Note: the PDK is modified. The flow below ran on ASAP7 with modified .lib files, in which the cells' delays, pin capacitances and power were randomly rescaled. The results are therefore not those of the original ASAP7. The other PDK files (.lef, .gds, wire RC) are unchanged.

--- src/rtl/multicycle_control_fsm.sv ---
// ---------------------------------------------------------------------------
// multicycle_control_fsm
//
// Multicycle control unit for the tipo/op/inm instruction set. An instruction
// is accepted from the fetch unit with a valid/ready handshake. It is then
// sequenced through FETCH/DECODE/EXEC/MEMADR/MEM/WB/BRANCH. Per-state
// datapath controls are decoded from the current state and the latched
// instruction fields.
//
// Ports:
//   clk, rst            rising-edge clock, asynchronous active-high reset
//   instr_valid/ready   instruction handshake with the fetch unit
//   tipo, op, inm       instruction fields (sampled only at the handshake)
//   zero                ALU zero flag, used to resolve BEQ
//   mem_ready           data memory completes the current access
//   ir_write .. pc_write  datapath controls
//   illegal             one-cycle pulse: illegal opcode or memory timeout
//   busy                high in every state except FETCH
//   retired             count of completed instructions (wraps)
// ---------------------------------------------------------------------------
module multicycle_control_fsm #(
  parameter int OP_W        = 2,
  parameter int ALUOP_W     = 2,
  parameter int MEM_TIMEOUT = 16,
  parameter int CNT_W       = 16
) (
  input  logic               clk,
  input  logic               rst,
  input  logic               instr_valid,
  output logic               instr_ready,
  input  logic [1:0]         tipo,
  input  logic [OP_W-1:0]    op,
  input  logic               inm,
  input  logic               zero,
  input  logic               mem_ready,
  output logic               ir_write,
  output logic               reg_write,
  output logic               link_write,
  output logic [1:0]         imm_src,
  output logic               alu_src,
  output logic [ALUOP_W-1:0] alu_op,
  output logic               flag_write,
  output logic               mem_read,
  output logic               mem_write,
  output logic               result_src,
  output logic               pc_write,
  output logic               illegal,
  output logic               busy,
  output logic [CNT_W-1:0]   retired
);

  localparam int WAIT_W = $clog2(MEM_TIMEOUT + 1);
  localparam logic [WAIT_W-1:0]  WAIT_LAST = WAIT_W'(MEM_TIMEOUT - 1);
  localparam logic [ALUOP_W-1:0] ALU_PASS  = ALUOP_W'(0);
  localparam logic [ALUOP_W-1:0] ALU_CMP   = ALUOP_W'(1);
  localparam logic [ALUOP_W-1:0] ALU_ARITH = ALUOP_W'(2);

  typedef enum logic [2:0] {
    S_FETCH, S_DECODE, S_EXEC, S_MEMADR, S_MEM, S_WB, S_BRANCH
  } state_t;

  state_t              state_reg, state_next;
  logic [1:0]          tipo_q;
  logic [OP_W-1:0]     op_q;
  logic                inm_q;
  logic [WAIT_W-1:0]   wait_reg, wait_next;
  logic [CNT_W-1:0]    retired_reg;
  logic                retire;

  // Instruction classification from the latched fields only.
  logic       op_hi_zero;
  logic [1:0] op_lo;
  logic is_arith, is_mov, is_ldr, is_str, is_b, is_bl, is_cmp, is_beq;

  assign op_lo = op_q[1:0];

  // Any op code of 4 or more is illegal, whatever the type.
  generate
    if (OP_W > 2) begin : g_op_hi
      assign op_hi_zero = (op_q[OP_W-1:2] == '0);
    end else begin : g_op_narrow
      assign op_hi_zero = 1'b1;
    end
  endgenerate

  assign is_arith = op_hi_zero && (tipo_q == 2'b00);
  assign is_mov   = op_hi_zero && (tipo_q == 2'b01) && (op_lo == 2'b00);
  assign is_ldr   = op_hi_zero && (tipo_q == 2'b01) && (op_lo == 2'b01);
  assign is_str   = op_hi_zero && (tipo_q == 2'b01) && (op_lo == 2'b10);
  assign is_b     = op_hi_zero && (tipo_q == 2'b10) && (op_lo == 2'b00);
  assign is_bl    = op_hi_zero && (tipo_q == 2'b10) && (op_lo == 2'b01);
  assign is_cmp   = op_hi_zero && (tipo_q == 2'b10) && (op_lo == 2'b10);
  assign is_beq   = op_hi_zero && (tipo_q == 2'b10) && (op_lo == 2'b11);

  always_ff @(posedge clk or posedge rst) begin
    if (rst) begin
      state_reg   <= S_FETCH;
      tipo_q      <= '0;
      op_q        <= '0;
      inm_q       <= 1'b0;
      wait_reg    <= '0;
      retired_reg <= '0;
    end else begin
      state_reg <= state_next;
      wait_reg  <= wait_next;
      if (retire) begin
        retired_reg <= retired_reg + 1'b1;
      end
      if (state_reg == S_FETCH && instr_valid) begin
        tipo_q <= tipo;
        op_q   <= op;
        inm_q  <= inm;
      end
    end
  end

  always_comb begin
    state_next  = state_reg;
    wait_next   = wait_reg;
    retire      = 1'b0;
    instr_ready = 1'b0;
    ir_write    = 1'b0;
    reg_write   = 1'b0;
    link_write  = 1'b0;
    imm_src     = 2'b00;
    alu_src     = 1'b0;
    alu_op      = ALU_PASS;
    flag_write  = 1'b0;
    mem_read    = 1'b0;
    mem_write   = 1'b0;
    result_src  = 1'b0;
    pc_write    = 1'b0;
    illegal     = 1'b0;

    case (state_reg)
      S_FETCH: begin
        instr_ready = 1'b1;
        // Reset holds the FSM in FETCH; keep the IR latch quiet meanwhile.
        if (instr_valid && !rst) begin
          ir_write   = 1'b1;
          state_next = S_DECODE;
        end
      end
      S_DECODE: begin
        if (is_arith || is_mov || is_cmp) begin
          state_next = S_EXEC;
        end else if (is_ldr || is_str) begin
          state_next = S_MEMADR;
        end else if (is_b || is_bl || is_beq) begin
          state_next = S_BRANCH;
        end else begin
          illegal    = 1'b1;
          state_next = S_FETCH;
        end
      end
      S_EXEC: begin
        alu_src = inm_q;
        if (is_arith) begin
          alu_op = ALU_ARITH;
        end else if (is_cmp) begin
          alu_op = ALU_CMP;
        end
        if (is_cmp) begin
          flag_write = 1'b1;
          retire     = 1'b1;
          state_next = S_FETCH;
        end else begin
          state_next = S_WB;
        end
      end
      S_MEMADR: begin
        alu_src    = inm_q;
        imm_src    = 2'b01;
        wait_next  = '0;
        state_next = S_MEM;
      end
      S_MEM: begin
        mem_read  = is_ldr;
        mem_write = is_str;
        if (mem_ready) begin
          // A ready arriving in the last allowed cycle still succeeds.
          if (is_str) begin
            retire     = 1'b1;
            state_next = S_FETCH;
          end else begin
            state_next = S_WB;
          end
        end else if (wait_reg == WAIT_LAST) begin
          // This is the MEM_TIMEOUT-th cycle without ready: abort.
          illegal    = 1'b1;
          wait_next  = '0;
          state_next = S_FETCH;
        end else begin
          wait_next = wait_reg + 1'b1;
        end
      end
      S_WB: begin
        reg_write  = 1'b1;
        result_src = is_ldr;
        retire     = 1'b1;
        state_next = S_FETCH;
      end
      S_BRANCH: begin
        imm_src    = 2'b10;
        pc_write   = is_beq ? zero : 1'b1;
        link_write = is_bl;
        retire     = 1'b1;
        state_next = S_FETCH;
      end
      default: begin
        state_next = S_FETCH;
      end
    endcase
  end

  assign busy    = (state_reg != S_FETCH);
  assign retired = retired_reg;

endmodule
--- config.mk ---
export PLATFORM = asap7
export DESIGN_NAME = multicycle_control_fsm
export DESIGN_NICKNAME = d
export VERILOG_FILES = /design/src/rtl/multicycle_control_fsm.sv
export SDC_FILE = /design/constraint.sdc
export NUM_CORES = 1
export LEC_CHECK = 0
export ABC_AREA = 1
export BUFFER_PORTS_ARGS = -buffer_cell BUFx2_ASAP7_75t_R
export CAP_MARGIN = 25
export CORE_AREA = 1.2 1.2 8.4 8.6
export CORNER = TC
export CTS_BUF_LIST = BUFx8_ASAP7_75t_R
export DETAILED_ROUTE_END_ITERATION = 12
export DIE_AREA = 0 0 9.6 9.8
export GPL_TIMING_DRIVEN = 0
export PLACE_DENSITY = 0.9
export SYNTH_ARGS = -nofsm -noshare
export SYNTH_HDL_FRONTEND = slang
export SYNTH_SLANG_ARGS = --single-unit
export TC_NLDM_LIB_FILES = /design/modified/asap7sc7p5t_AO_RVT_TT_nldm_211120.lib /design/modified/asap7sc7p5t_INVBUF_RVT_TT_nldm_220122.lib /design/modified/asap7sc7p5t_OA_RVT_TT_nldm_211120.lib /design/modified/asap7sc7p5t_SIMPLE_RVT_TT_nldm_211120.lib /design/modified/asap7sc7p5t_SEQ_RVT_TT_nldm_220123.lib
--- constraint.sdc ---
# times in ps, capacitances in fF
create_clock -name clk -period 348 [get_ports clk]
set_input_delay 34.8 -clock clk [delete_from_list [all_inputs] [get_ports clk]]
set_output_delay 34.8 -clock clk [all_outputs]
set_load 1 [all_outputs]
--- asap7_excerpts/config.mk ---
# From asap7/config.mk (excerpt)
# A value set with ?= is a default, which the design's own settings replace.
export DONT_USE_CELLS          = *x1p*_ASAP7* *xp*_ASAP7*
export DONT_USE_CELLS          += SDF* ICG*
export IO_PLACER_H             ?= M4
export IO_PLACER_V             ?= M5
export PLACE_DENSITY ?= 0.60
export MIN_ROUTING_LAYER       ?= M2
export MIN_CLK_ROUTING_LAYER   ?= M4
export MAX_ROUTING_LAYER       ?= M7
--- asap7_excerpts/tech.lef ---
# From asap7/lef/asap7_tech_1x_201209.lef (excerpt)
LAYER M1
  TYPE ROUTING ;
  DIRECTION VERTICAL ;
  PITCH 0.036 ;
  WIDTH 0.018 ;
END M1
LAYER M2
  TYPE ROUTING ;
  DIRECTION HORIZONTAL ;
  WIDTH 0.018 ;
  PITCH 0.045 0.036 ;
END M2
LAYER M3
  TYPE ROUTING ;
  DIRECTION VERTICAL ;
  PITCH 0.036 ;
  WIDTH 0.018 ;
END M3
LAYER M4
  TYPE ROUTING ;
  DIRECTION HORIZONTAL ;
  PITCH 0.048 ;
  WIDTH 0.024 ;
END M4
LAYER M5
  TYPE ROUTING ;
  DIRECTION VERTICAL ;
  PITCH 0.048 ;
  WIDTH 0.024 ;
END M5
LAYER M6
  TYPE ROUTING ;
  DIRECTION HORIZONTAL ;
  PITCH 0.064 ;
  WIDTH 0.032 ;
END M6
LAYER M7
  TYPE ROUTING ;
  DIRECTION VERTICAL ;
  PITCH 0.064 ;
  WIDTH 0.032 ;
  TYPE ROUTING ;
  DIRECTION VERTICAL ;
END M7
# From asap7/lef/asap7sc7p5t_28_R_1x_220121a.lef (excerpt)
SITE asap7sc7p5t
  CLASS CORE ;
  SIZE 0.054 BY 0.270 ;
END asap7sc7p5t
--- asap7_excerpts/setRC.tcl ---
# From asap7/setRC.tcl (excerpt)
# kohm/um and fF/um, for estimates until the routed wires are extracted.
set_layer_rc -layer M2 -resistance 4.62311E-02 -capacitance 1.84542E-01
set_layer_rc -layer M3 -resistance 3.63251E-02 -capacitance 1.53955E-01
set_layer_rc -layer M4 -resistance 2.03083E-02 -capacitance 1.89434E-01
set_layer_rc -layer M5 -resistance 1.93005E-02 -capacitance 1.71593E-01
set_layer_rc -layer M6 -resistance 1.18619E-02 -capacitance 1.76146E-01
set_layer_rc -layer M7 -resistance 1.25311E-02 -capacitance 1.47030E-01
set_wire_rc -signal -resistance 3.23151E-02 -capacitance 1.73323E-01
set_wire_rc -clock -resistance 5.13971E-02 -capacitance 1.44549E-01
--- asap7_excerpts/modified/cells.lib ---
/* modified .lib: these are not the original PDK's values */
/* An excerpt, not the whole library; the values are the modified ones that the flow read. It holds,
   for a selection of cell families, the type with the most total area after synthesis of the first
   run. Some cells of the worst setup path after synthesis of the first run are included. Some of
   that path's arcs have their delay table, with only the index points near the path's slews and
   loads. Further tables are examples, with their first few index points only. All files have the
   units and conditions of the first. Other cells, attributes and tables are omitted. */
/* /design/modified/asap7sc7p5t_AO_RVT_TT_nldm_211120.lib (modified) */
library (asap7sc7p5t_AO_RVT_TT_nldm_211120) {
  delay_model : table_lookup;
  capacitive_load_unit (1,ff);
  leakage_power_unit : "1pW";
  time_unit : "1ps";
  voltage_unit : "1V";
  nom_voltage : 0.7;
  lu_table_template (delay_template_7x7_x1) {
    variable_1 : input_net_transition;
    variable_2 : total_output_net_capacitance;
  }
  cell (AOI21x1_ASAP7_75t_R) {
    area : 0.11664;
    leakage_power () {
      value : 217.1;
    }
    pin (Y) {
      direction : output;
      function : "(!A1 * !B) + (!A2 * !B)";
      timing () {
        related_pin : "A1";
        timing_sense : negative_unate;
        timing_type : combinational;
        cell_rise (delay_template_7x7_x1) {
          index_1 ("5, 10");
          index_2 ("0.36, 0.72, 1.44");
          values ( \
            "6.00351, 7.12625, 9.28356", \
            "6.91989, 8.03197, 10.2022" \
          );
        }
      }
    }
    pin (A1) {
      direction : input;
      capacitance : 1.55753;
      rise_capacitance : 1.53836;
      fall_capacitance : 1.55753;
    }
    pin (A2) {
      direction : input;
      capacitance : 1.3486;
      rise_capacitance : 1.3486;
      fall_capacitance : 1.34745;
    }
    pin (B) {
      direction : input;
      capacitance : 1.58812;
      rise_capacitance : 1.58812;
      fall_capacitance : 1.58536;
    }
  }
}
/* /design/modified/asap7sc7p5t_INVBUF_RVT_TT_nldm_220122.lib (modified) */
library (asap7sc7p5t_INVBUF_RVT_TT_nldm_211120) {
  lu_table_template (delay_template_7x7_x1) {
    variable_1 : input_net_transition;
    variable_2 : total_output_net_capacitance;
  }
  cell (BUFx12f_ASAP7_75t_R) {
    area : 0.26244;
    pin (Y) {
      direction : output;
      function : "A";
      timing () {
        related_pin : "A";
        timing_sense : positive_unate;
        timing_type : combinational;
        cell_fall (delay_template_7x7_x1) {
          index_1 ("5, 10, 20, 40");
          index_2 ("5.76, 11.52");
          values ( \
            "15.928, 18.2413", \
            "17.759, 20.0785", \
            "21.19, 23.5011", \
            "27.037, 29.4244" \
          );
        }
      }
    }
    pin (A) {
      direction : input;
      capacitance : 2.22574;
      rise_capacitance : 2.22574;
      fall_capacitance : 2.22434;
    }
  }
  cell (BUFx6f_ASAP7_75t_R) {
    area : 0.1458;
    leakage_power () {
      value : 572.981;
    }
    pin (Y) {
      direction : output;
      function : "A";
    }
    pin (A) {
      direction : input;
      capacitance : 1.14273;
      rise_capacitance : 1.14161;
      fall_capacitance : 1.14273;
    }
  }
  cell (INVx1_ASAP7_75t_R) {
    area : 0.04374;
    leakage_power () {
      value : 63.4369;
    }
    pin (Y) {
      direction : output;
      function : "!A";
      timing () {
        related_pin : "A";
        timing_sense : negative_unate;
        timing_type : combinational;
        cell_rise (delay_template_7x7_x1) {
          index_1 ("5, 10, 20");
          index_2 ("0.72, 1.44");
          values ( \
            "4.69686, 6.69205", \
            "5.91556, 7.89881", \
            "7.88338, 10.3826" \
          );
        }
      }
    }
    pin (A) {
      direction : input;
      capacitance : 0.576533;
      rise_capacitance : 0.576533;
      fall_capacitance : 0.576272;
    }
  }
}
/* /design/modified/asap7sc7p5t_OA_RVT_TT_nldm_211120.lib (modified) */
library (asap7sc7p5t_OA_RVT_TT_nldm_211120) {
  lu_table_template (delay_template_7x7_x1) {
    variable_1 : input_net_transition;
    variable_2 : total_output_net_capacitance;
  }
  cell (OA21x2_ASAP7_75t_R) {
    area : 0.10206;
    leakage_power () {
      value : 200.939;
    }
    pin (Y) {
      direction : output;
      function : "(A1 * B) + (A2 * B)";
      timing () {
        related_pin : "A1";
        timing_sense : positive_unate;
        timing_type : combinational;
        cell_rise (delay_template_7x7_x1) {
          index_1 ("5, 10, 20");
          index_2 ("1.44, 2.88");
          values ( \
            "22.5073, 26.4426", \
            "24.1302, 28.0628", \
            "27.6625, 31.5354" \
          );
        }
      }
    }
    pin (A1) {
      direction : input;
      capacitance : 0.515856;
      rise_capacitance : 0.508845;
      fall_capacitance : 0.515856;
    }
    pin (A2) {
      direction : input;
      capacitance : 0.543949;
      rise_capacitance : 0.543049;
      fall_capacitance : 0.543949;
    }
    pin (B) {
      direction : input;
      capacitance : 0.532568;
      rise_capacitance : 0.532568;
      fall_capacitance : 0.525553;
    }
  }
}
/* /design/modified/asap7sc7p5t_SIMPLE_RVT_TT_nldm_211120.lib (modified) */
library (asap7sc7p5t_SIMPLE_RVT_TT_nldm_211120) {
  lu_table_template (delay_template_7x7_x1) {
    variable_1 : input_net_transition;
    variable_2 : total_output_net_capacitance;
  }
  power_lut_template (power_template_7x7_x1) {
    variable_1 : input_transition_time;
    variable_2 : total_output_net_capacitance;
  }
  cell (AND3x1_ASAP7_75t_R) {
    area : 0.08748;
    leakage_power () {
      value : 127.965;
    }
    pin (Y) {
      direction : output;
      function : "(A * B * C)";
    }
    pin (A) {
      direction : input;
      capacitance : 0.572062;
      rise_capacitance : 0.571429;
      fall_capacitance : 0.572062;
    }
    pin (B) {
      direction : input;
      capacitance : 0.536425;
      rise_capacitance : 0.536425;
      fall_capacitance : 0.524868;
    }
    pin (C) {
      direction : input;
      capacitance : 0.535721;
      rise_capacitance : 0.535721;
      fall_capacitance : 0.523099;
    }
  }
  cell (AND3x2_ASAP7_75t_R) {
    area : 0.10206;
    pin (Y) {
      direction : output;
      function : "(A * B * C)";
      timing () {
        related_pin : "A";
        timing_sense : positive_unate;
        timing_type : combinational;
        cell_fall (delay_template_7x7_x1) {
          index_1 ("5, 10, 20");
          index_2 ("1.44, 2.88");
          values ( \
            "11.7432, 13.8498", \
            "13.0782, 15.1859", \
            "15.6164, 17.7014" \
          );
        }
      }
    }
    pin (A) {
      direction : input;
      capacitance : 0.572744;
      rise_capacitance : 0.571491;
      fall_capacitance : 0.572744;
    }
    pin (B) {
      direction : input;
      capacitance : 0.534281;
      rise_capacitance : 0.534281;
      fall_capacitance : 0.523188;
    }
    pin (C) {
      direction : input;
      capacitance : 0.566591;
      rise_capacitance : 0.566591;
      fall_capacitance : 0.55471;
    }
  }
  cell (NAND2x1_ASAP7_75t_R) {
    area : 0.08748;
    leakage_power () {
      value : 76.6378;
    }
    pin (Y) {
      direction : output;
      function : "(!A) + (!B)";
      internal_power () {
        related_pin : "B";
        rise_power (power_template_7x7_x1) {
          index_1 ("5, 10");
          index_2 ("0.72, 1.44");
          values ( \
            "0.145421, 0.151206", \
            "0.1397, 0.144233" \
          );
        }
      }
    }
    pin (A) {
      direction : input;
      capacitance : 1.109;
      rise_capacitance : 1.109;
      fall_capacitance : 1.06845;
    }
    pin (B) {
      direction : input;
      capacitance : 1.10917;
      rise_capacitance : 1.1075;
      fall_capacitance : 1.10917;
    }
  }
  cell (NAND2x2_ASAP7_75t_R) {
    area : 0.1458;
    pin (Y) {
      direction : output;
      function : "(!A) + (!B)";
      timing () {
        related_pin : "A";
        timing_sense : negative_unate;
        timing_type : combinational;
        cell_fall (delay_template_7x7_x1) {
          index_1 ("10, 20");
          index_2 ("1.44, 2.88, 5.76");
          values ( \
            "6.04373, 7.51886, 10.4049", \
            "7.26156, 8.99367, 12.0939" \
          );
        }
      }
      timing () {
        related_pin : "B";
        timing_sense : negative_unate;
        timing_type : combinational;
        cell_rise (delay_template_7x7_x1) {
          index_1 ("20, 40");
          index_2 ("1.44, 2.88, 5.76, 11.52");
          values ( \
            "9.28105, 11.6743, 15.733, 23.7002", \
            "12.4099, 15.626, 20.7566, 28.9881" \
          );
        }
      }
    }
    pin (A) {
      direction : input;
      capacitance : 2.1527;
      rise_capacitance : 2.1527;
      fall_capacitance : 2.06924;
    }
    pin (B) {
      direction : input;
      capacitance : 2.28426;
      rise_capacitance : 2.28272;
      fall_capacitance : 2.28426;
    }
  }
  cell (NOR2x1_ASAP7_75t_R) {
    area : 0.08748;
    leakage_power () {
      value : 114.888;
    }
    pin (Y) {
      direction : output;
      function : "(!A * !B)";
      internal_power () {
        related_pin : "B";
        rise_power (power_template_7x7_x1) {
          index_1 ("5, 10");
          index_2 ("0.72, 1.44, 2.88");
          values ( \
            "0.216677, 0.220923, 0.223975", \
            "0.209807, 0.216342, 0.218154" \
          );
        }
      }
    }
    pin (A) {
      direction : input;
      capacitance : 0.931265;
      rise_capacitance : 0.896281;
      fall_capacitance : 0.931265;
    }
    pin (B) {
      direction : input;
      capacitance : 0.945977;
      rise_capacitance : 0.945977;
      fall_capacitance : 0.94368;
    }
  }
  cell (NOR2x2_ASAP7_75t_R) {
    area : 0.1458;
    pin (Y) {
      direction : output;
      function : "(!A * !B)";
      timing () {
        related_pin : "B";
        timing_sense : negative_unate;
        timing_type : combinational;
        cell_rise (delay_template_7x7_x1) {
          index_1 ("5, 10");
          index_2 ("1.44, 2.88");
          values ( \
            "6.00904, 8.1005", \
            "7.12149, 9.26885" \
          );
        }
      }
    }
    pin (A) {
      direction : input;
      capacitance : 1.79563;
      rise_capacitance : 1.73226;
      fall_capacitance : 1.79563;
    }
    pin (B) {
      direction : input;
      capacitance : 1.90727;
      rise_capacitance : 1.90727;
      fall_capacitance : 1.90047;
    }
  }
  cell (NOR3x1_ASAP7_75t_R) {
    area : 0.16038;
    pin (Y) {
      direction : output;
      function : "(!A * !B * !C)";
      timing () {
        related_pin : "A";
        timing_sense : negative_unate;
        timing_type : combinational;
        cell_fall (delay_template_7x7_x1) {
          index_1 ("20, 40");
          index_2 ("1.44, 2.88, 5.76, 11.52");
          values ( \
            "11.6023, 15.1951, 22.0168, 35.6501", \
            "15.1507, 19.8091, 27.0445, 40.5464" \
          );
        }
      }
    }
    pin (A) {
      direction : input;
      capacitance : 1.22373;
      rise_capacitance : 1.22373;
      fall_capacitance : 1.22087;
    }
    pin (B) {
      direction : input;
      capacitance : 1.18874;
      rise_capacitance : 1.14108;
      fall_capacitance : 1.18874;
    }
    pin (C) {
      direction : input;
      capacitance : 1.14874;
      rise_capacitance : 1.09605;
      fall_capacitance : 1.14874;
    }
  }
  cell (OR3x1_ASAP7_75t_R) {
    area : 0.08748;
    leakage_power () {
      value : 155.095;
    }
    pin (Y) {
      direction : output;
      function : "(A) + (B) + (C)";
      timing () {
        related_pin : "A";
        timing_sense : positive_unate;
        timing_type : combinational;
        cell_rise (delay_template_7x7_x1) {
          index_1 ("5, 10");
          index_2 ("0.72, 1.44");
          values ( \
            "12.5064, 15.3831", \
            "14.0816, 16.9528" \
          );
        }
      }
    }
    pin (A) {
      direction : input;
      capacitance : 0.579679;
      rise_capacitance : 0.579679;
      fall_capacitance : 0.577624;
    }
    pin (B) {
      direction : input;
      capacitance : 0.542001;
      rise_capacitance : 0.530908;
      fall_capacitance : 0.542001;
    }
    pin (C) {
      direction : input;
      capacitance : 0.542281;
      rise_capacitance : 0.530154;
      fall_capacitance : 0.542281;
    }
  }
  cell (TIEHIx1_ASAP7_75t_R) {
    area : 0.04374;
    leakage_power () {
      value : 1.21003;
    }
    pin (H) {
      direction : output;
      function : "1";
    }
  }
  cell (XOR2x2_ASAP7_75t_R) {
    area : 0.16038;
    leakage_power () {
      value : 258.439;
    }
    pin (Y) {
      direction : output;
      function : "(A * !B) + (!A * B)";
      timing () {
        related_pin : "A";
        timing_sense : positive_unate;
        timing_type : combinational;
        when : "!B";
        cell_rise (delay_template_7x7_x1) {
          index_1 ("5, 10");
          index_2 ("1.44, 2.88");
          values ( \
            "25.533, 29.8633", \
            "26.8701, 31.1975" \
          );
        }
      }
    }
    pin (A) {
      direction : input;
      capacitance : 0.865587;
      rise_capacitance : 0.788798;
      fall_capacitance : 0.865587;
    }
    pin (B) {
      direction : input;
      capacitance : 0.913709;
      rise_capacitance : 0.913709;
      fall_capacitance : 0.906477;
    }
  }
}
/* /design/modified/asap7sc7p5t_SEQ_RVT_TT_nldm_220123.lib (modified) */
library (asap7sc7p5t_SEQ_RVT_TT_nldm_220123) {
  lu_table_template (delay_template_7x7) {
    variable_1 : input_net_transition;
    variable_2 : total_output_net_capacitance;
  }
  power_lut_template (passive_power_template_7x1) {
    variable_1 : input_transition_time;
  }
  cell (DFFASRHQNx1_ASAP7_75t_R) {
    area : 0.37908;
    leakage_power () {
      value : 490.543;
    }
    pin (QN) {
      direction : output;
      function : "IQN";
      timing () {
        related_pin : "CLK";
        timing_sense : non_unate;
        timing_type : rising_edge;
        cell_fall (delay_template_7x7) {
          index_1 ("5, 10");
          index_2 ("2.88, 5.76, 11.52");
          values ( \
            "46.3791, 55.6453, 70.5594", \
            "47.5723, 56.8384, 71.7559" \
          );
        }
      }
    }
    pin (CLK) {
      direction : input;
      capacitance : 0.444383;
      rise_capacitance : 0.444383;
      fall_capacitance : 0.442652;
      internal_power () {
        when : "(!D * !RESETN * !SETN * !QN)";
        rise_power (passive_power_template_7x1) {
          index_1 ("5, 10");
          values ( \
            "0.307066, 0.303724" \
          );
        }
      }
    }
    pin (D) {
      direction : input;
      capacitance : 0.539212;
      rise_capacitance : 0.539212;
      fall_capacitance : 0.536405;
    }
    pin (RESETN) {
      direction : input;
      capacitance : 0.710198;
      rise_capacitance : 0.710198;
      fall_capacitance : 0.707831;
    }
    pin (SETN) {
      direction : input;
      capacitance : 1.03627;
      rise_capacitance : 1.03415;
      fall_capacitance : 1.03627;
    }
    ff (IQN,IQNN) {
      clear : "!SETN";
      clocked_on : "CLK";
      next_state : "!D";
      preset : "!RESETN";
    }
  }
}
(results with the modified .lib)
# Yosys cells after proc, flatten, opt, wreduce, memory -nomap -nowiden
# Index checks and enable logic that the tools add are counted.
# W data, S select, Z words.
# word_totals
register_bits,29
wordCells,85
output_inout_bits,32
input_bits,10
# classes
eq_ne,15
n_reduce_logical,24
muxes,38
addsub,2
# op_table
cell,count
$mux W3,8
$mux W1,21
$add A16 B1 Y16 const B,1
$pmux W3 S5,1
$mux W5,2
$pmux W5 S2,1
$eq A3 B3 Y1 const B,3
$logic_and A1 B1 Y1,9
$eq A2 B2 Y1 const B,3
$eq A3 B2 Y1 const B,2
$add A5 B1 Y5 const B,1
$eq A5 B4 Y1 const B,1
$logic_or A1 B1 Y1,5
$eq A2 B1 Y1 const B,2
$logic_not A2 Y1,2
$mux W2,2
$pmux W2 S2,1
$reduce_and A2 Y1,2
$reduce_or A2 Y1,2
$eq A3 B1 Y1 const B,1
$logic_not A3 Y1,1
$ne A3 B3 Y1 const B,1
$pmux W1 S3,1
$reduce_bool A3 Y1,1
5 further kinds,5

# Logic depth before layout (Yosys ltp)
# Gate-level depths: netlist of the first run.
# depth
ltp_word,8
mapped_depth,9
mapped_depth_nobuf,9

# Worst setup path before layout of the first run
# No wires, ideal clock.
# synth_path
path_type,reg2reg
from,register state_reg[0]
to,register retired_reg[5] (netlist: retired[5])
path_stages_with_launch,8
t_arrival_ps,164.5
n_path_buf,1
synth_period_minus_slack_ps,177.1
required_time_ps,335.4
setup_ps,12.6
setup_slack_ps,170.9
cell_sequence,DFFASRHQNx1 NAND2x1 NOR3x1 NAND2x2 NAND2x2 BUFx12f AND3x2 NOR2x2
# synth_via
elab_chain_len,3
elab_cells_between_ends,6
classes_between,eq/ne: 4; mux: 1; reduce/logical: 1
# synth_lines
element,line,rtl
"start, declared",62,"state_t state_reg, state_next;"
"start signal, assigned",104,state_reg <= state_next;
$eq A3 B3 Y1,135,case (state_reg)
$reduce_or A2 Y1 (no line),-,
$pmux W1 S3 *,135,
"end signal, assigned",107,retired_reg <= retired_reg + 1'b1;
"end, declared",67,logic [CNT_W-1:0] retired_reg;
# Every way passes the cells marked *; elsewhere a longest branch is shown, timed or not.
# A chain may end at the register's enable or synchronous reset.

# Worst setup path in the final report of the first run
# layout_path
from,register state_reg[0]
to,output port illegal
# layout_via
elab_chain_len,2
elab_cells_between_ends,3
classes_between,eq/ne: 2; mux: 1
# layout_lines
element,line,rtl
$eq A3 B3 Y1 / $eq A3 B1 Y1 (equally long branches),135,
$pmux W1 S2 *,135,
"end, declared",47,"output logic illegal,"
# Marks and branches as above.

# Use of the excerpt's cells after synthesis of the first run
# synth_cell_usage
cell_type,count,area_um2
DFFASRHQNx1,29,10.993
NOR2x1,31,2.712
NAND2x1,28,2.449
INVx1,35,1.531
NOR2x2,10,1.458
AND3x1,15,1.312
AOI21x1,10,1.166
XOR2x2,6,0.962
NAND2x2,5,0.729
NOR3x1,4,0.642
BUFx6f,3,0.437
BUFx12f,1,0.262
AND3x2,2,0.204
OA21x2,2,0.204
OR3x1,1,0.087
TIEHIx1,1,0.044
other types (10),48,5.030
total,231,30.224

# Cell delays on the worst setup path before layout of the first run
# No wires, ideal clock.
# synth_launch
path_type,reg2reg
launch_clk_at_ps,0.0
# synth_arcs
cell_type,pins,edge_in_out,in_slew_ps,fanout,load_cap_fF,arc_delay_ps
DFFASRHQNx1,CLK -> QN,rise -> fall,0.0,4,5.49,53.6
NAND2x1,A -> Y,fall -> rise,37.8,3,4.08,24.9
NOR3x1,A -> Y,rise -> fall,32.1,2,3.85,20.4
NAND2x2,B -> Y,fall -> rise,26.6,2,3.69,14.2
NAND2x2,A -> Y,rise -> fall,16.5,5,5.38,11.1
BUFx12f,A -> Y,fall -> fall,14.6,10,9.87,21.0
AND3x2,A -> Y,fall -> fall,11.0,1,1.90,14.0
NOR2x2,B -> Y,fall -> rise,7.6,1,0.54,5.3
# synth_capture
t_arrival_ps,164.5
required_time_ps,335.4
setup_slack_ps,170.9

(results with the modified .lib)
==> results.md, run 1 <==
* Hold Startpoint: tipo[0]
* Die Width at ~9.6 µm
* Flops & latches, synth at 29
* Initial DRC count at 16
* CTS HTree Levels at 2
* Diode count at 0
* VDD IR max at approximately 0.0036 V
* Share of cells above drive strength 1 at ~34%
* Gr ovfl total at 0
* Setup repair after global routing missed its margin: false
* Rows at 26
* Pleak at between 40 and 50 nW
* Seq/Total Area, Yosys at a little over a third
* Syn Inst Count at between 200 and 250
* Worst skew pair latency at around 45 ps
* Worst EP required at about 310 ps
* Antenna viol nets, final at 0
* Initial core utilization at 60.4%
* GR Util All Layers at 7.25%
* Clk buf depth at 2
* Die Y at roughly 9.8 µm
* CP endpoint kind: output port
* Via count at 2110
* Mapped cell area at just over 30 µm²
* CTS Buf Count at 5
* Reg2Reg Depth at 7
* Drt first pass iters at 4
* Fin. Hold Viols at 0
* Cell area power density at about 13000 mW/mm²
* R2R Setup Slk at ~160 ps
* Total power at between 0.0004 and 0.0005 W
* # DRC at 0
* Port bufs at 41
* Setup Fix Bufs, Post-CTS at 0
* Fmax at 4030 MHz
* WL final at 527 µm
* Worst-path clk slew at around 14 ps
* Die area at between 90 and 100 µm²
* Vias per inst at around 5.9
* R2R Path End: retired[4]
* Hold crit path type: input port to flip-flop
* Vias in the first global route at just over 2000
* Fillers at ~270
* CTS resizes at 0
* IO Count at between 40 and 50
* Status: finished, final reports clean
* Startpoint types: flip-flop
* Clock skew at around 2.2 ps
* TritonCTS clock tree: built
* Rel. slew slack at 43.7%
* Nets at ~320
* Max cap viols at 0
* Setup TNS after final layout at 0 ps
* CTS root buf: BUFx8
* CP Data Arrival Time at ~210 ps
* Hold Path Depth at 3
* Fin. max-slew vios at 0
* GP Congestion at around 0.52
* Crit path kind: flip-flop to output port
* Crit path time final at roughly 250 ps
* Most common cell after layout, fill and taps aside: BUFx2
* DP HPWL at 418 µm
* Clk sink count at 29
* M4 Wirelength at between 40 and 50 µm
* Worst slew pin tran at around 180 ps
* First-pass GRT wire length at approximately 900 µm
* Setup-failing EPs final at 0
* Final worst-path cycle share at 71.4%
* Worst Hold Path EP: tipo_q[0]
* Ys Warns at 1
* Synth cell types at 26
* Routed length on M2 at between 150 and 200 µm
* Synthesis-to-finish area growth at 23.2%
* Hold Buf Count CTS at 0
* Routed length on M3 at roughly 280 µm
* Largest net degree at the start of global routing at 31
* Placeable Area at about 50 µm²
* Max FFs per register at 16
* Leading cell types in the layout, fill and taps excluded: BUFx2 (43), INVx1 (35), NOR2x1 (31)
* WL per Instance at ~1.5 µm
* R2r startpoint: state_reg[0]
* Mapped Avg Cell Area at approximately 0.13 µm²
* CP Max Fanout at 4
## Yosys cell counts
cell type    count  share of area (%)
INVx1           35                5.1
NOR2x1          31                9.0
DFFASRHQNx1     29                 36
NAND2x1         28                8.1
AND3x1          15                4.3
AO21x1          12                3.5
AND2x2          10                2.9
AOI21x1         10                3.9
NOR2x2          10                4.8
AO21x2           8                2.7
NAND3x1          8                4.2
XOR2x2           6                3.2
NAND2x2          5                2.4
INVx2            4               0.77
NOR3x1           4                2.1
BUFx6f           3                1.4
AND3x2           2               0.68
BUFx2            2               0.48
OA21x2           2               0.68
AO32x1           1               0.39
AOI22x1          1               0.48
BUFx12f          1               0.87
INVx3            1               0.24
NAND3x2          1               0.96
OR3x1            1               0.29
TIEHIx1          1               0.14
## logic make-up after synthesis
group | count (synthesis) | share of synthesized area (%)
AOI/OAI and AO/OA | 34 | 11.6
xor gates and xnor gates | 6 | 3.18
buffers and inverters | 46 | 8.88
DFF | 29 | 36.4
other | 1 | 0.145
and+or+nand+nor | 115 | 39.8
## metrics by stage
step                setup WS (ps)  area [µm²]  hold slack (ps)  std cells  utilization, %
floorplan                     171        31.4             40.8        259               -
global placement              150        36.0             42.2        352            71.9
detailed placement            150        36.0             43.8        352            71.9
CTS                           101        37.2             17.3        360            74.4
global route                 92.3        37.2             16.9        360            74.4
finish                       99.6        37.2             17.3        360            74.4
## per-layer routing
metal | GRT usage (%) | vias up | part of all wire (%)
M7 | 0 | - | 0
M2 | 14.3 | 1135 | 35
M6 | 0 | 0 | 0
M5 | 2.07 | 0 | 2.7
M3 | 15.6 | 116 | 53
M4 | 3.16 | 24 | 9.1
M1 | - | 835 | -
## worst max-delay path, cell delays in order, from the launching register on
cell and delay, ps:
DFFASRHQNx1 58, NAND2x1 27, NOR2x1 19, NAND2x1 12
INVx1 11, AO32x1 22, BUFx2 19
## layout make-up
| class | instances | area, µm² | share of cell area, % |
|---|---|---|---|
| inverter | 40 | 1.84 | 4.93 |
| clock buffer | 7 | 1.22 | 3.29 |
| buffer | 6 | 0.846 | 2.27 |
| tap | 52 | 1.52 | 4.07 |
| sequential | 29 | 11.0 | 29.5 |
| clock inverter | 1 | 0.0583 | 0.157 |
| timing repair buffer | 41 | 2.99 | 8.03 |
| multi-input combinational | 155 | 16.5 | 44.3 |
| tie | 29 | 1.27 | 3.41 |
## worst max-delay path by stage
stage                             from          to  slack, ps  depth (start not counted)
after global routing      state_reg[0]     illegal         92                          6
after global placement    state_reg[0]     illegal        150                          6
after CTS                 state_reg[0]     illegal        101                          6
after detailed placement  state_reg[0]     illegal        150                          6
final                     state_reg[0]     illegal        100                          6
after floorplan           state_reg[0]  retired[5]        171                          7
## power breakdown
part / internal [W] / switching, W / leakage (nW)
Sequential: 0.000138 / 0.0000294 / 7.77
Combinational: 0.0000932 / 0.000155 / 30.1
Clock: 0.0000468 / 0.0000359 / 2.40
Total: 0.000278 / 0.000220 / 40.3
(Power assumes the default switching activity.)
==> run 2: changes to the inputs <==
--- a/config.mk
+++ b/config.mk
@@ -8,13 +8,13 @@
 export ABC_AREA = 1
 export BUFFER_PORTS_ARGS = -buffer_cell BUFx2_ASAP7_75t_R
 export CAP_MARGIN = 25
-export CORE_AREA = 1.2 1.2 8.4 8.6
+export CORE_AREA = 1.2 1.2 9 9.2
 export CORNER = TC
 export CTS_BUF_LIST = BUFx8_ASAP7_75t_R
 export DETAILED_ROUTE_END_ITERATION = 12
-export DIE_AREA = 0 0 9.6 9.8
+export DIE_AREA = 0 0 10.2 10.4
 export GPL_TIMING_DRIVEN = 0
-export PLACE_DENSITY = 0.9
+export PLACE_DENSITY = 0.82
 export SYNTH_ARGS = -nofsm -noshare
 export SYNTH_HDL_FRONTEND = slang
 export SYNTH_SLANG_ARGS = --single-unit
==> constraint.sdc (replaced) <==
# times in ps, capacitances in fF
create_clock -name clk -period 220 [get_ports clk]
set_input_delay 22 -clock clk [delete_from_list [all_inputs] [get_ports clk]]
set_output_delay 22 -clock clk [all_outputs]
set_load 1 [all_outputs]
(results with the modified .lib)
==> run 2 against run 1 <==
Net effect: final area increased by 2.1%; final cell count increased by 2.8%; flip-flop and latch count unchanged; clock skew decreased by 0.080 ps; utilization decreased by 12 points; non-clock buffer count increased by 5; count of clock-buffer cells in the layout decreased by 1; die area increased by 13%; largest cell class unchanged; highest routed layer unchanged; setup slack got worse by 94 ps; first-iteration DRC count increased by 94%; hold slack got worse by 12 ps.
==> results.md, run 2 (synthesized netlist as in run 1, its figures left out) <==
* Status: finished, final reports clean
* Largest net degree at the start of global routing at 31 (unchanged)
* Pleak at 41.3 nW (+2.5%)
* First-pass GRT wire length at 867 µm (-2.3%)
* Non-filler instance count after layout at 370 (+2.8%)
* Most common cell after layout, fill and taps aside: BUFx2
* Setup TNS after final layout at 0 ps (unchanged)
* Die Width at 10.2 µm (+6.2%)
* CTS Buf Count at 5 (unchanged)
* Leading cell types in the layout, fill and taps excluded: BUFx2 (43), INVx1 (36), NOR2x1 (30)
* Port bufs at 41 (unchanged)
* DP Cell Count at 358 (+1.7%)
* CTS root buf: BUFx8
* Via count at 2091 (-0.90%)
* Fin. max-slew vios at 0 (unchanged)
* CP Max Fanout at 9 (+5)
* Hold crit path type: input port to flip-flop
* Rows at 29 (+12%)
* Clk sink count at 29 (unchanged)
* Synthesis-to-finish area growth at 25.8%
* Drt first pass iters at 3 (-1)
* CP Data Arrival Time at 192 ps (-21 ps)
* WL final at 521 µm (-1.1%)
* CTS HTree Levels at 2 (unchanged)
* Crit path kind: flip-flop to output port
* Diode count at 0 (unchanged)
* DP HPWL at 402 µm (-3.8%)
* Worst-path clk slew at 13 ps (about the same)
* Final worst-path cycle share at a little over nine tenths
* Gr ovfl total at 0 (unchanged)
* GP Congestion at 0.542 (+4.3%)
* Cell area power density at 21200 mW/mm² (+58%)
* Initial DRC count at 31 (+15)
* Util after Layout at 62.9% (-12 points)
* Vias in the first global route at 2058 (+1.5%)
* Fin. Hold Viols at 0 (unchanged)
* Setup-failing EPs final at 0 (unchanged)
* Nets at 322 (+1.6%)
* Clock skew at 2.12 ps (-0.0795 ps)
* Hold Buf Count CTS at 0 (unchanged)
* Worst slew pin tran at 180 ps (-0.201 ps)
* Placeable Area at 60.5 µm² (+21%)
* Worst EP required at 198 ps (-115 ps)
* Clk buf depth at 2 (unchanged)
* Fmax at 4670 MHz
* Die Y at 10.4 µm (+6.1%)
* Initial core utilization at 50.0% (-10 points)
* Cell Area, Placed at 36.1 µm² (+0.49%)
* GR Util All Layers at 6.35% (-0.90 points)
* Fillers at 344 (+28%)
* Max cap viols at 0 (unchanged)
* Max FFs per register at 16 (unchanged)
* Antenna viol nets, final at 0 (unchanged)
* IO Count at 42 (unchanged)
* CP endpoint kind: output port
* Crit path time final at ~210 ps
* Vias per inst at 5.65 (-3.6%)
* Finished Cell Area at 38.0 µm² (+2.1%)
* Die area at 106 µm² (+13%)
* WL per Instance at 1.41 µm (-3.8%)
* TritonCTS clock tree: built
* Share of cells above drive strength 1 at 35.9% (+2.1 points)
* Startpoint types: flip-flop
* Worst skew pair latency at 45 ps (about the same)
* Rel. slew slack at 43.7% (+0.063 points)
* # DRC at 0 (unchanged)
* VDD IR max at 0.00523 V (+47%)
==> run 2: cell type report <==
class	instances	area, µm²	share of cell area (%)
buffer	6	0.846	2.22
tie	29	1.27	3.34
sequential	29	11.0	28.9
tap	58	1.69	4.45
timing repair buffer	46	3.48	9.17
clock inverter	1	0.0437	0.115
multi-input combinational	155	16.8	44.2
inverter	40	1.84	4.83
clock buffer	6	1.05	2.76
==> run 2: worst paths after layout <==
check,cells past startpoint,startpoint,slack (ps),to
worst max-delay path,6,state_reg[2],6,ir_write
worst min-delay path,3,tipo[1],5,tipo_q[1]
worst max register to register,8,state_reg[1],28,wait_reg[3]
worst min register to register,1,wait_reg[4],43,wait_reg[4]
max in group asynchronous,2,rst,159,wait_reg[4]
min in group asynchronous,2,rst,29,op_lo[1]
==> run 2: metal layers <==
metal,wire [µm],GRT usage (%)
M4,48,3.01
M2,181,12.3
M3,273,13.4
M5,17,2.26
M6,0,0
M7,0,0
==> run 2: repair_timing <==
item	CTS	global route
gates resized for setup	0	5
endpoints found under the setup margin	2	2
setup buffers	4	1
pin swaps	2	3
==> run 2: report_power, final <==
| part | internal (W) | total (W) | leakage [nW] | switching [W] |
|---|---|---|---|---|
| sequential | 0.000218 | 0.000263 | 7.77 | 0.0000443 |
| clock | 0.0000635 | 0.000117 | 2.04 | 0.0000534 |
| combinational | 0.000164 | 0.000425 | 31.5 | 0.000261 |
| total | 0.000446 | 0.000805 | 41.3 | 0.000358 |
==> run 2: per-stage QoR <==
stage	hold WS [ps]	setup slack (ps)	power (W)
3_3_place_gp	42.4	34.7	0.000654
5_1_grt	4.79	-0.261	0.000841
4_1_cts	5.00	0.152	0.000789
3_5_place_dp	42.7	33.7	0.000658
6_report	4.94	5.69	0.000805
2_1_floorplan	36.1	42.9	0.000600
==> run 2: worst max-delay path, stage by stage (launching register included) <==
cell and delay (ps):
DFFASRHQNx1 41, BUFx6f 25, INVx1 17, NOR2x2 17, NAND2x2 17, NOR2x1 8
BUFx2 18
